`src/rtl/mips_ctrl_pkg.sv`:
```
// Shared types and encodings for the multicycle MIPS control unit.
// Build option: MULTICYCLE_BNE_EN adds bne (opcode 0x05) as a branch.
package mips_ctrl_pkg;

  typedef enum logic [3:0] {
    StFetch    = 4'd0,
    StDecode   = 4'd1,
    StMemAddr  = 4'd2,
    StMemRead  = 4'd3,
    StMemWb    = 4'd4,
    StMemWrite = 4'd5,
    StRExec    = 4'd6,
    StRWb      = 4'd7,
    StBranch   = 4'd8,
    StJump     = 4'd9,
    StIExec    = 4'd10,
    StIWb      = 4'd11
  } state_e;

  localparam logic [5:0] OpRtype = 6'h00;
  localparam logic [5:0] OpJ     = 6'h02;
  localparam logic [5:0] OpBeq   = 6'h04;
  localparam logic [5:0] OpBne   = 6'h05;
  localparam logic [5:0] OpAddi  = 6'h08;
  localparam logic [5:0] OpOri   = 6'h0D;
  localparam logic [5:0] OpLw    = 6'h23;
  localparam logic [5:0] OpSw    = 6'h2B;

  localparam logic [5:0] FunctJr = 6'h08;

  localparam logic [1:0] AluAdd   = 2'b00;
  localparam logic [1:0] AluSub   = 2'b01;
  localparam logic [1:0] AluFunct = 2'b10;
  localparam logic [1:0] AluImm   = 2'b11;

  localparam logic [1:0] SrcBReg    = 2'b00;
  localparam logic [1:0] SrcBFour   = 2'b01;
  localparam logic [1:0] SrcBImm    = 2'b10;
  localparam logic [1:0] SrcBImmSh2 = 2'b11;

  localparam logic [1:0] PcSrcAlu    = 2'b00;
  localparam logic [1:0] PcSrcAluOut = 2'b01;
  localparam logic [1:0] PcSrcJump   = 2'b10;

  typedef struct packed {
    logic       pc_write;
    logic       iord;
    logic       mem_read;
    logic       mem_write;
    logic       ir_write;
    logic       reg_write;
    logic       reg_dst;
    logic       mem_to_reg;
    logic       alu_src_a;
    logic [1:0] alu_src_b;
    logic [1:0] alu_op;
    logic [1:0] pc_source;
    logic       instr_done;
    logic       illegal_op;
  } ctrl_t;

  // DECODE successor; StFetch doubles as the "unsupported opcode" marker.
  function automatic state_e decode_next(input logic [5:0] opcode);
    state_e nxt;
    case (opcode)
      OpLw, OpSw:    nxt = StMemAddr;
      OpRtype:       nxt = StRExec;
      OpBeq:         nxt = StBranch;
`ifdef MULTICYCLE_BNE_EN
      OpBne:         nxt = StBranch;
`endif
      OpJ:           nxt = StJump;
      OpAddi, OpOri: nxt = StIExec;
      default:       nxt = StFetch;
    endcase
    return nxt;
  endfunction

  function automatic logic branch_taken(input logic [5:0] opcode, input logic zero);
`ifdef MULTICYCLE_BNE_EN
    return (opcode == OpBne) ? ~zero : zero;
`else
    return (opcode == OpBne) ? 1'b0 : zero;
`endif
  endfunction

endpackage

```
`src/rtl/mc_out_decode.sv`:
```
// Combinational control-output decode for the multicycle MIPS controller.
// Honours MULTICYCLE_BNE_EN through the package helpers.
module mc_out_decode
  import mips_ctrl_pkg::*;
(
  input  state_e     state,
  input  logic [5:0] opcode,
  input  logic [5:0] funct,
  input  logic       zero,
  input  logic       mem_ready,
  output ctrl_t      ctrl
);

  always_comb begin
    ctrl = '0;
    case (state)
      StFetch: begin
        ctrl.mem_read  = 1'b1;
        ctrl.alu_src_b = SrcBFour;
        ctrl.alu_op    = AluAdd;
        ctrl.pc_source = PcSrcAlu;
        ctrl.ir_write  = mem_ready;
        ctrl.pc_write  = mem_ready;
      end
      StDecode: begin
        ctrl.alu_src_b  = SrcBImmSh2;
        ctrl.alu_op     = AluAdd;
        ctrl.illegal_op = (decode_next(opcode) == StFetch);
      end
      StMemAddr: begin
        ctrl.alu_src_a = 1'b1;
        ctrl.alu_src_b = SrcBImm;
        ctrl.alu_op    = AluAdd;
      end
      StMemRead: begin
        ctrl.mem_read = 1'b1;
        ctrl.iord     = 1'b1;
      end
      StMemWb: begin
        ctrl.reg_write  = 1'b1;
        ctrl.mem_to_reg = 1'b1;
        ctrl.instr_done = 1'b1;
      end
      StMemWrite: begin
        ctrl.mem_write  = 1'b1;
        ctrl.iord       = 1'b1;
        ctrl.instr_done = mem_ready;
      end
      StRExec: begin
        ctrl.alu_src_a = 1'b1;
        ctrl.alu_src_b = SrcBReg;
        ctrl.alu_op    = AluFunct;
      end
      StRWb: begin
        ctrl.reg_dst    = 1'b1;
        ctrl.reg_write  = (funct != FunctJr);
        ctrl.instr_done = 1'b1;
      end
      StBranch: begin
        ctrl.alu_src_a  = 1'b1;
        ctrl.alu_src_b  = SrcBReg;
        ctrl.alu_op     = AluSub;
        ctrl.pc_source  = PcSrcAluOut;
        ctrl.pc_write   = branch_taken(opcode, zero);
        ctrl.instr_done = 1'b1;
      end
      StJump: begin
        ctrl.pc_source  = PcSrcJump;
        ctrl.pc_write   = 1'b1;
        ctrl.instr_done = 1'b1;
      end
      StIExec: begin
        ctrl.alu_src_a = 1'b1;
        ctrl.alu_src_b = SrcBImm;
        ctrl.alu_op    = AluImm;
      end
      StIWb: begin
        ctrl.reg_write  = 1'b1;
        ctrl.instr_done = 1'b1;
      end
      default: ;
    endcase
  end

endmodule

```
`src/rtl/multicycle_control.sv`:
```
// Multicycle MIPS controller: state register, next-state logic, output gating.
// Build option: MULTICYCLE_BNE_EN enables bne as a branch instruction.
module multicycle_control
  import mips_ctrl_pkg::*;
(
  input  logic       clk,
  input  logic       rst,
  input  logic [5:0] opcode,
  input  logic [5:0] funct,
  input  logic       zero,
  input  logic       mem_ready,
  output logic       pc_write,
  output logic       IorD,
  output logic       MemRead,
  output logic       MemWrite,
  output logic       IRWrite,
  output logic       RegWrite,
  output logic       RegDst,
  output logic       MemToReg,
  output logic       ALUSrcA,
  output logic [1:0] ALUSrcB,
  output logic [1:0] ALUOp,
  output logic [1:0] PCSource,
  output logic [3:0] state,
  output logic       instr_done,
  output logic       illegal_op
);

  state_e state_q, state_d;
  ctrl_t  ctrl, ctrl_out;

  always_comb begin
    state_d = StFetch;
    case (state_q)
      StFetch:    state_d = mem_ready ? StDecode : StFetch;
      StDecode:   state_d = decode_next(opcode);
      StMemAddr:  state_d = (opcode == OpLw) ? StMemRead : StMemWrite;
      StMemRead:  state_d = mem_ready ? StMemWb : StMemRead;
      StMemWrite: state_d = mem_ready ? StFetch : StMemWrite;
      StRExec:    state_d = StRWb;
      StIExec:    state_d = StIWb;
      default:    state_d = StFetch;
    endcase
  end

  always_ff @(posedge clk or posedge rst) begin
    if (rst) begin
      state_q <= StFetch;
    end else begin
      state_q <= state_d;
    end
  end

  mc_out_decode u_out_decode (
    .state     (state_q),
    .opcode    (opcode),
    .funct     (funct),
    .zero      (zero),
    .mem_ready (mem_ready),
    .ctrl      (ctrl)
  );

  // Outputs are forced low during reset so an aborted access never leaves an enable high.
  assign ctrl_out = rst ? '0 : ctrl;

  assign pc_write   = ctrl_out.pc_write;
  assign IorD       = ctrl_out.iord;
  assign MemRead    = ctrl_out.mem_read;
  assign MemWrite   = ctrl_out.mem_write;
  assign IRWrite    = ctrl_out.ir_write;
  assign RegWrite   = ctrl_out.reg_write;
  assign RegDst     = ctrl_out.reg_dst;
  assign MemToReg   = ctrl_out.mem_to_reg;
  assign ALUSrcA    = ctrl_out.alu_src_a;
  assign ALUSrcB    = ctrl_out.alu_src_b;
  assign ALUOp      = ctrl_out.alu_op;
  assign PCSource   = ctrl_out.pc_source;
  assign instr_done = ctrl_out.instr_done;
  assign illegal_op = ctrl_out.illegal_op;
  assign state      = state_q;

endmodule

```
`config.mk`:
```
export PLATFORM = ihp-sg13g2
export DESIGN_NAME = multicycle_control
export DESIGN_NICKNAME = d
export VERILOG_FILES = /design/src/rtl/mips_ctrl_pkg.sv /design/src/rtl/mc_out_decode.sv /design/src/rtl/multicycle_control.sv
export SDC_FILE = /design/constraint.sdc
export NUM_CORES = 1
export LEC_CHECK = 0
export ABC_AREA = 1
export BUFFER_PORTS_ARGS = -buffer_cell sg13g2_buf_4
export CAP_MARGIN = 20
export CORE_AREA = 25 25 88 91
export CTS_CLUSTER_SIZE = 6
export DETAILED_ROUTE_END_ITERATION = 16
export DIE_AREA = 0 0 113 116
export GPL_ROUTABILITY_DRIVEN = 0
export PLACE_DENSITY_LB_ADDON = 0.1
export SETUP_SLACK_MARGIN = 0.5
export SLEW_MARGIN = 20
export SYNTH_ARGS = -nofsm -noshare
export SYNTH_HDL_FRONTEND = slang
export SYNTH_HIERARCHICAL = 1
export SYNTH_SLANG_ARGS = --single-unit
```
`constraint.sdc`:
```
create_clock -name clk -period 0.98 [get_ports clk]
set_input_delay 0.049 -clock clk [delete_from_list [all_inputs] [get_ports clk]]
set_output_delay 0.049 -clock clk [all_outputs]
set_load 0.02 [all_outputs]
```
==> results of run 1 <==
[how the worst max path moves through the flow]
stage	startpoint	end	slack, ns	cells past startpoint
finish	state[2]$_DFF_PP0_	pc_write	-0.02	8
global route	state[3]$_DFF_PP0_	instr_done	-0.1	8
CTS	state[2]$_DFF_PP0_	pc_write	0.03	7
detailed placement	state[1]$_DFF_PP0_	state[1]$_DFF_PP0_	0.1	7
global placement	state[3]$_DFF_PP0_	state[1]$_DFF_PP0_	0.12	8
floorplan	state[3]$_DFF_PP0_	state[1]$_DFF_PP0_	0.21	5
[what timing repair did]
item	in CTS	in global routing
gates resized for setup	27	32
hold buffers	0	0
pin swaps	9	8
setup endpoints to repair	25	25
setup buffers	18	11
[per-layer routing]
metal / vias to the layer above / part of all wire [%] / track usage (%)
Metal1: 619 / - / -
Metal2: 494 / 60 / 13.2
Metal3: 29 / 37 / 6.16
Metal4: 0 / 3.3 / 0
Metal5: - / 0 / 0
[power by group through the flow]
stage | clock [mW] | sequential, mW | combinational (mW)
global route | 0.110 | 0.265 | 0.674
global placement | 0 | 0.267 | 0.384
CTS | 0.102 | 0.261 | 0.538
finish | 0.0978 | 0.263 | 0.628
detailed placement | 0 | 0.267 | 0.386
floorplan | 0 | 0.276 | 0.228
[Yosys cell counts]
master,number,area (µm²)
inv_4,1,10.9
nand2_2,3,32.7
a21oi_1,5,45.4
nand2b_1,3,27.2
nand4_1,2,21.8
xnor2_1,2,29.0
nand3_1,9,81.6
nand3b_1,1,12.7
inv_2,2,14.5
nor2_1,22,160
nand2_1,35,254
nor2b_2,1,12.7
a21o_1,1,12.7
o21ai_1,3,27.2
nor3_2,1,16.3
dfrbpq_1,4,196
inv_1,25,136
nor2_2,9,98.0
nor2b_1,22,200
buf_1,2,14.5
nor3_1,3,27.2
[cells by family after synthesis]
group	after synthesis
AND/OR/NAND/NOR	111
buffers and inverters	30
AO/OA/AOI/OAI	9
flip-flops	4
XOR/XNOR	2
[layout by cell type (no fill, tap or decap)]
| master | synthesis | routed |
|---|---|---|
| a21o_1 | 1 | 1 |
| inv_2 | 2 | 9 |
| buf_2 | 0 | 10 |
| nand2_2 | 3 | 11 |
| nand2_1 | 35 | 27 |
| buf_4 | 0 | 17 |
| nand4_1 | 2 | 2 |
| inv_4 | 1 | 1 |
| dfrbpq_2 | 0 | 4 |
| nand2b_1 | 3 | 3 |
| a21oi_2 | 0 | 3 |
| o21ai_1 | 3 | 3 |
| buf_16 | 0 | 4 |
| nand3b_1 | 1 | 1 |
| nand3_1 | 9 | 9 |
| nor3_2 | 1 | 3 |
| nor3_1 | 3 | 1 |
| nor2_2 | 9 | 15 |
| nor2b_1 | 22 | 5 |
| buf_8 | 0 | 22 |
| a21oi_1 | 5 | 2 |
| nor2b_2 | 1 | 18 |
| xnor2_1 | 2 | 2 |
| inv_1 | 25 | 18 |
| nor2_1 | 22 | 16 |
| buf_1 | 2 | 21 |
[worst max-delay path: cells and delay by family (launching register included)]
family	cells	cell delay [ns]
AND/OR/NAND/NOR	6	0.39
flip-flops	1	0.23
buffers and inverters	2	0.19
[metrics by stage]
stage	hold slack [ns]	area [µm²]	std cells	worst slack (ns)	total power, mW
after floorplan	0.162	1530	156	0.212	0.504
after global placement	0.303	2070	196	0.120	0.650
after detailed placement	0.305	2070	196	0.0954	0.653
after CTS	0.164	2480	217	0.0297	0.901
after global routing	0.167	2770	228	-0.0983	1.05
final	0.167	2770	228	-0.0234	0.988
[final cells by class]
| type | instances | share of cell area, % |
|---|---|---|
| Sequential cell | 4 | 7.34 |
| Clock buffer | 3 | 0.983 |
| Timing Repair Buffer | 71 | 42.0 |
| Inverter | 28 | 6.29 |
| Multi-Input combinational cell | 122 | 43.4 |
==> flow_summary.toml, run 1 <==
[status]
status = "complete, but fails checks"
failed_checks = "setup timing"

[run]
drv_cap = 0

[detailed_routing]
route.vias.total = 1142
wl_per_cell_um = 20.8
first_iter_violations = 51
drc = 0
drt_wl_total_um = 4740
dr_wl_metal3_um = 1740
avgViaCountPerCell = 5.01
ant_nets = 0
wl_metal4_um = 157
wl_metal2_um = 2840
dr.pass1.iters = 4

[floorplanning]
die_h_um = 116
row_count = 17
io_pins = 37
die-width_um = 113
taps = 0
initial_utilization_pct = 35.7
die_area_um2 = 13100
fp.coreArea_um2 = 4010

[power_and_ir_drop]
power_density_nw_per_um2 = 357
p_leak_nw = 110
switching_share_pct = 31.9
p_switching_mw = 0.316
p_seq_share_pct = 26.6
intPower_mw = 0.673
combPwrFrac_pct = 63.5
worst_ir_drop_vdd_mv = 5.64
clkPwrFrac_pct = 9.9

[timing]
drv_fanout = 0
hold_violations = 0
slew_violations = 0
min_period_ns = 1.00
setup_viol = 6
finClkSkew_ns = 0.000705
worst_pin_slew_ns = 0.168
clock.fmax_mhz = 997
min_period_over_period_pct = 102
rsz0062_at_grt = "yes"
slew_headroom_pct = 93.3
setup-tns-final_ns = -0.0881
fin_ws_ns = -0.0234

[final_layout]
finish.utilization_pct = 69.0
largest_reg_flops = 4
fin_nets = 246
multi_input_area_um2 = 1200
antenna_cells = 0
nFillCells = 200
seq_area_um2 = 203
drive_above_1_share_pct = 51.3
syn_to_final_growth_pct = 93.7

[synth]
synth.distinct_cells = 21
synth_fp_nets = 172
ys_seq_area_share_pct = 13.7
synth-xor-area-share_pct = 2.03
avgSynthCellArea_um2 = 9.17
synth_seq_cells = 4
synth-compound-area-share_pct = 5.96
synth_comb_area_leader = "simple AND/OR/NAND/NOR gates"
syn_inst = 156
ys_warn_count = 4
syn-cell-area_um2 = 1430
yosys.area_share.simple_pct = 66.0
synthMuxAreaShare_pct = 0

[worst_setup_path]
slowest_delay_ns = 0.23
timing.rr.end = "state[3]$_DFF_PP0_"
path_class = "reg -> out"
slowest_stage = "dfrbpq_2"
reg2reg_depth = 7
worstSetupEndpointType = "output port"
arrival_ns = 0.95
r2r_start = "state[2]$_DFF_PP0_"
cp-start-kind = "register"
crit_chain = "nor2_2 -> buf_2 -> nand2_2 -> nor2b_2 -> nor2_1 -> nand2_1 -> nor2b_2 -> buf_8"
cp_common_cell = "nor2b_2"
critical_path_peak_fanout = 5
rrSetupSlack_ns = 0.06
cp.required_ns = 0.93

[min_path]
hold_class = "in -> async"

[cts]
htree_levels = 1
clock_latency_ns = 0.13
cts_made_buffers = 3
clk_pin_slew_ns = 0.03
clk_path_buf_depth = 2
cts_sinks = 4
cts_tree = "done"
cts.root.buffer_cell = "buf_2"

[global_route]
grt-ovfl-total = 0
grt_pass1_vias = 1103
grtUsageTotal_pct = 4.65
grt_pass1_wl_um = 6880
grt_max_degree = 9
antenna_found_initial = 0

[place]
dpl.hpwl_um = 3390
io_buffers = 36
No activity file was read; power rests on OpenSTA's default activity.
==> run 2: changes to the inputs <==
--- a/config.mk
+++ b/config.mk
@@ -15,7 +15,8 @@
 export GPL_ROUTABILITY_DRIVEN = 0
 export PLACE_DENSITY_LB_ADDON = 0.1
 export SETUP_SLACK_MARGIN = 0.5
-export SLEW_MARGIN = 20
+export SKIP_LAST_GASP = 1
+export SLEW_MARGIN = 10
 export SYNTH_ARGS = -nofsm -noshare
 export SYNTH_HDL_FRONTEND = slang
 export SYNTH_HIERARCHICAL = 1
==> flow_summary.toml, run 2 (synthesized netlist as in run 1, its figures left out) <==
[status]
status = "complete, but fails checks"
failed_checks = "setup timing"

[worst_setup_path]
cp-start-kind = "register"
path_class = "reg -> out"
critical_path_peak_fanout = 7
worstSetupEndpointType = "output port"
crit_chain = "inv_4 -> nand2_2 -> nor2_2 -> buf_1 -> nor2b_2 -> buf_8"
slowest_stage = "dfrbpq_2"
arrival_ns = 0.97
cp.required_ns = 0.93
path_buf_inv = 3
timing.rr.end = "state[0]$_DFF_PP0_"
rrSetupSlack_ns = 0.02
crit_family = "simple AND/OR/NAND/NOR gates"
r2r_start = "state[2]$_DFF_PP0_"
reg2reg_depth = 7
slowest_delay_ns = 0.24

[place]
dpl.hpwl_um = 3390
io_buffers = 36
placed_cell_area_um2 = 2070
pre_cts_ws_ns = 0.0954
numPlacedInstances = 196

[timing]
min_period_over_period_pct = 104
worst_pin_slew_ns = 0.180
slew_violations = 0
rsz0062_at_grt = "yes"
setup_viol = 9
finClkSkew_ns = 0.00377
clock.fmax_mhz = 982
hold_violations = 0
drv_fanout = 0
slew_headroom_pct = 92.8
setup-tns-final_ns = -0.231
fin_ws_ns = -0.0387
min_period_ns = 1.02
whs_ns = 0.163

[power_and_ir_drop]
p_leak_nw = 113
combPwrFrac_pct = 63.1
clkPwrFrac_pct = 10.2
power_mw = 0.984
intPower_mw = 0.663
power_density_nw_per_um2 = 365
p_seq_share_pct = 26.7
worst_ir_drop_vdd_mv = 7.05
p_switching_mw = 0.321
switching_share_pct = 32.6

[floorplanning]
taps = 0
fp.coreArea_um2 = 4010
row_count = 17
die-width_um = 113
die_h_um = 116
die_area_um2 = 13100
initial_utilization_pct = 35.7
io_pins = 37

[detailed_routing]
drc = 0
first_iter_violations = 43
avgViaCountPerCell = 5.18
dr.pass1.iters = 4
ant_nets = 0
drt_wl_total_um = 4800
wl_per_cell_um = 21.1
route.vias.total = 1180

[cts]
cts_tree = "done"
cts_sinks = 4
cts_made_buffers = 3
clock_latency_ns = 0.14
htree_levels = 1
postCtsHoldBufs = 0
clk_pin_slew_ns = 0.03
cts.root.buffer_cell = "buf_2"
clk_path_buf_depth = 2

[final_layout]
multi_input_area_um2 = 1180
antenna_cells = 0
final_cell_mix = "28 x nand2_1, 23 x buf_8, 21 x buf_1"
seq_area_um2 = 203
syn_to_final_growth_pct = 88.7
nFillCells = 203
mostFrequentLayoutCell = "nand2_1"
drive_above_1_share_pct = 50.0
final_cells = 228
fin_nets = 246
final_area_um2 = 2700
finish.utilization_pct = 67.3
largest_reg_flops = 4

[run]
drv_cap = 0

[global_route]
grt_pass1_vias = 1103
grt_max_degree = 9
grt-ovfl-total = 0
grt_pass1_wl_um = 6880
antenna_found_initial = 0
grtUsageTotal_pct = 4.65

[min_path]
hold_class = "in -> async"
-- run 2: changes by cell type in the layout (fill, tap and decap cells not counted) --
cell and delta:
buf_8 +1, buf_4 +1, nor3_2 -2, nand2_2 -1
buf_16 -2, nor3_1 +2, nand2_1 +1
-- run 2: area by class of cell --
class                      count  area share (%)
inverter                      28            6.46
clock buffer                   3            1.01
sequential                     4            7.53
timing repair buffer          71            41.2
multi-input combinational    122            43.8
-- run 2: power groups by stage --
stage	sequential (mW)	clock [mW]	combinational [mW]
floorplan	0.276	0	0.228
global placement	0.267	0	0.384
detailed placement	0.267	0	0.386
CTS	0.261	0.102	0.538
global route	0.265	0.115	0.662
finish	0.263	0.100	0.621
-- run 2: worst max path at each step --
| stage | cells after the start | end | slack, ns | startpoint |
|---|---|---|---|---|
| global route | 8 | instr_done | -0.11 | state[3]$_DFF_PP0_ |
| floorplan | 5 | state[1]$_DFF_PP0_ | 0.21 | state[3]$_DFF_PP0_ |
| global placement | 8 | state[1]$_DFF_PP0_ | 0.12 | state[3]$_DFF_PP0_ |
| finish | 6 | ALUOp[0] | -0.04 | state[2]$_DFF_PP0_ |
| detailed placement | 7 | state[1]$_DFF_PP0_ | 0.1 | state[1]$_DFF_PP0_ |
| CTS | 7 | pc_write | 0.03 | state[2]$_DFF_PP0_ |
-- run 2: what timing repair did --
action / 4_1_cts / 5_1_grt
setup buffers: 18 / 11
setup endpoints to repair: 25 / 25
pin swaps: 9 / 8
gates resized for setup: 27 / 26
-- run 2: routing by layer --
layer	wire length (µm)	GRT usage, %
Metal5	0	0
Metal4	242	0
Metal2	2800	13.2
Metal3	1770	6.16
-- run 2: worst reg2reg max path: cells and delay by family (launching register included) --
kind / cells / stage delay (ns)
DFF: 1 / 0.24
buffers and inverters: 2 / 0.21
and+or+nand+nor: 5 / 0.39
==> run 3: changes to the inputs <==
--- a/config.mk
+++ b/config.mk
@@ -8,10 +8,10 @@
 export ABC_AREA = 1
 export BUFFER_PORTS_ARGS = -buffer_cell sg13g2_buf_4
 export CAP_MARGIN = 20
-export CORE_AREA = 25 25 88 91
+export CORE_AREA = 18 18 81 84
 export CTS_CLUSTER_SIZE = 6
 export DETAILED_ROUTE_END_ITERATION = 16
-export DIE_AREA = 0 0 113 116
+export DIE_AREA = 0 0 99 102
 export GPL_ROUTABILITY_DRIVEN = 0
 export PLACE_DENSITY_LB_ADDON = 0.1
 export SETUP_SLACK_MARGIN = 0.5
==> flow_summary.toml, run 3 (synthesized netlist as in run 1, its figures left out) <==
[worst_setup_path]
slowest_delay_ns = 0.22
critical_path_peak_fanout = 6
arrival_ns = 1.05
crit_chain = "buf_2 -> buf_8 -> inv_1 -> nand2_1 -> nor2_1 -> nor2_2 -> nand2_2 -> nand2b_1"
cp.required_ns = 1.00
crit_start = "state[0]$_DFF_PP0_"
path_class = "reg -> reg"
worstSetupEndpointType = "register"
cp-start-kind = "register"
r2r_start = "state[0]$_DFF_PP0_"
slowest_stage = "dfrbpq_2"

[timing]
hold_violations = 0
min_period_over_period_pct = 105
worst_pin_slew_ns = 0.222
rsz0062_at_grt = "yes"
slew_headroom_pct = 91.1
drv_fanout = 0
setup_viol = 6
slew_violations = 0
finClkSkew_ns = 0.000385
fin_ws_ns = -0.0484
clock.fmax_mhz = 972
min_period_ns = 1.03

[global_route]
grt_pass1_vias = 1114
grt_max_degree = 9
grtUsageTotal_pct = 5.85
grt_pass1_wl_um = 6680
grt-ovfl-total = 0
antenna_found_initial = 0

[power_and_ir_drop]
intPower_mw = 0.683
p_seq_share_pct = 26.0
switching_share_pct = 32.8
clkPwrFrac_pct = 9.6
p_leak_nw = 108
worst_ir_drop_vdd_mv = 7.78
power_mw = 1.02
combPwrFrac_pct = 64.5
power_density_nw_per_um2 = 356
p_switching_mw = 0.333

[final_layout]
fin_nets = 251
syn_to_final_growth_pct = 99.7
largest_reg_flops = 4
seq_area_um2 = 203
drive_above_1_share_pct = 51.5
final_cell_mix = "27 x nand2_1, 26 x buf_8, 25 x buf_1"
antenna_cells = 0
multi_input_area_um2 = 1220
nFillCells = 195
mostFrequentLayoutCell = "nand2_1"

[cts]
cts_made_buffers = 3
clock_latency_ns = 0.13
htree_levels = 1
cts.root.buffer_cell = "buf_2"
clk_pin_slew_ns = 0.03
cts_sinks = 4
cts_tree = "done"
clk_path_buf_depth = 2

[detailed_routing]
first_iter_violations = 90
dr.pass1.iters = 5
drc = 0
ant_nets = 0
wl_per_cell_um = 20.8
drt_wl_total_um = 4840
route.vias.total = 1225
avgViaCountPerCell = 5.26

[place]
dpl.hpwl_um = 3230
io_buffers = 36
pre_cts_ws_ns = 0.100

[floorplanning]
io_pins = 37
row_count = 17
initial_utilization_pct = 35.7
die-width_um = 99
fp.coreArea_um2 = 4010
taps = 0
die_area_um2 = 10100
die_h_um = 102

[min_path]
min_from = "opcode[3]"
hold_class = "in -> reg"

[run]
drv_cap = 0

[status]
failed_checks = "setup timing"
status = "complete, but fails checks"
run 3: cell types whose count changed in the layout (fill, tap and decap cells not counted), sizes merged:
cell | previous run | this run
buf | 74 | 79
run 3: repair_timing:
item                       CTS  global route
setup buffers               17            15
hold buffers                 0             0
setup endpoints to repair   25            25
resized for setup           29            39
pin swaps                   10            10
run 3: metal layers:
metal	wire (µm)	global-route usage, %	up-vias
Metal1	-	-	632
Metal2	2760	16.8	554
Metal3	1790	7.58	39
Metal4	287	0	0
Metal5	0	0	-
run 3: layout make-up:
cell class / count / area share (%)
Clock buffer: 3 / 0.953
Inverter: 28 / 6.23
Multi-Input combinational cell: 122 / 42.7
Sequential cell: 4 / 7.12
Timing Repair Buffer: 76 / 43.0
run 3: power by group through the flow:
| stage | Clock, mW | Combinational, mW | Sequential (mW) |
|---|---|---|---|
| 4_1_cts | 0.0992 | 0.522 | 0.263 |
| 3_5_place_dp | 0 | 0.390 | 0.269 |
| 5_1_grt | 0.112 | 0.698 | 0.265 |
| 2_1_floorplan | 0 | 0.228 | 0.276 |
| 3_3_place_gp | 0 | 0.383 | 0.268 |
| 6_report | 0.0972 | 0.655 | 0.264 |
run 3: final timing paths:
check / cells after the start / to / slack, ns
worst max-delay path: 8 / state[0]$_DFF_PP0_ / -0.05
worst min-delay path: 5 / state[3]$_DFF_PP0_ / 0.20
worst max register to register: 8 / state[0]$_DFF_PP0_ / -0.05
worst min register to register: 6 / state[2]$_DFF_PP0_ / 0.60
max in group asynchronous: 3 / state[3]$_DFF_PP0_ / 0.61
min in group asynchronous: 3 / state[1]$_DFF_PP0_ / 0.35
run 3: worst max-delay path: cells and delay by family, from the launching register on:
kind | cells | cell delay [ns]
simple gates | 5 | 0.46
buf+inv | 3 | 0.24
flops | 1 | 0.22
run 3: metrics by stage:
stage	cells	utilization (%)	setup TNS (ns)	hold WS [ns]	instance area (µm²)
6_report	233	71.2	-0.175	0.201	2860
5_1_grt	233	71.2	-0.984	0.228	2860
4_1_cts	218	61.6	0	0.204	2470
3_5_place_dp	198	51.9	0	0.311	2080
2_1_floorplan	156	-	0	0.162	1530
3_3_place_gp	198	51.9	0	0.307	2080
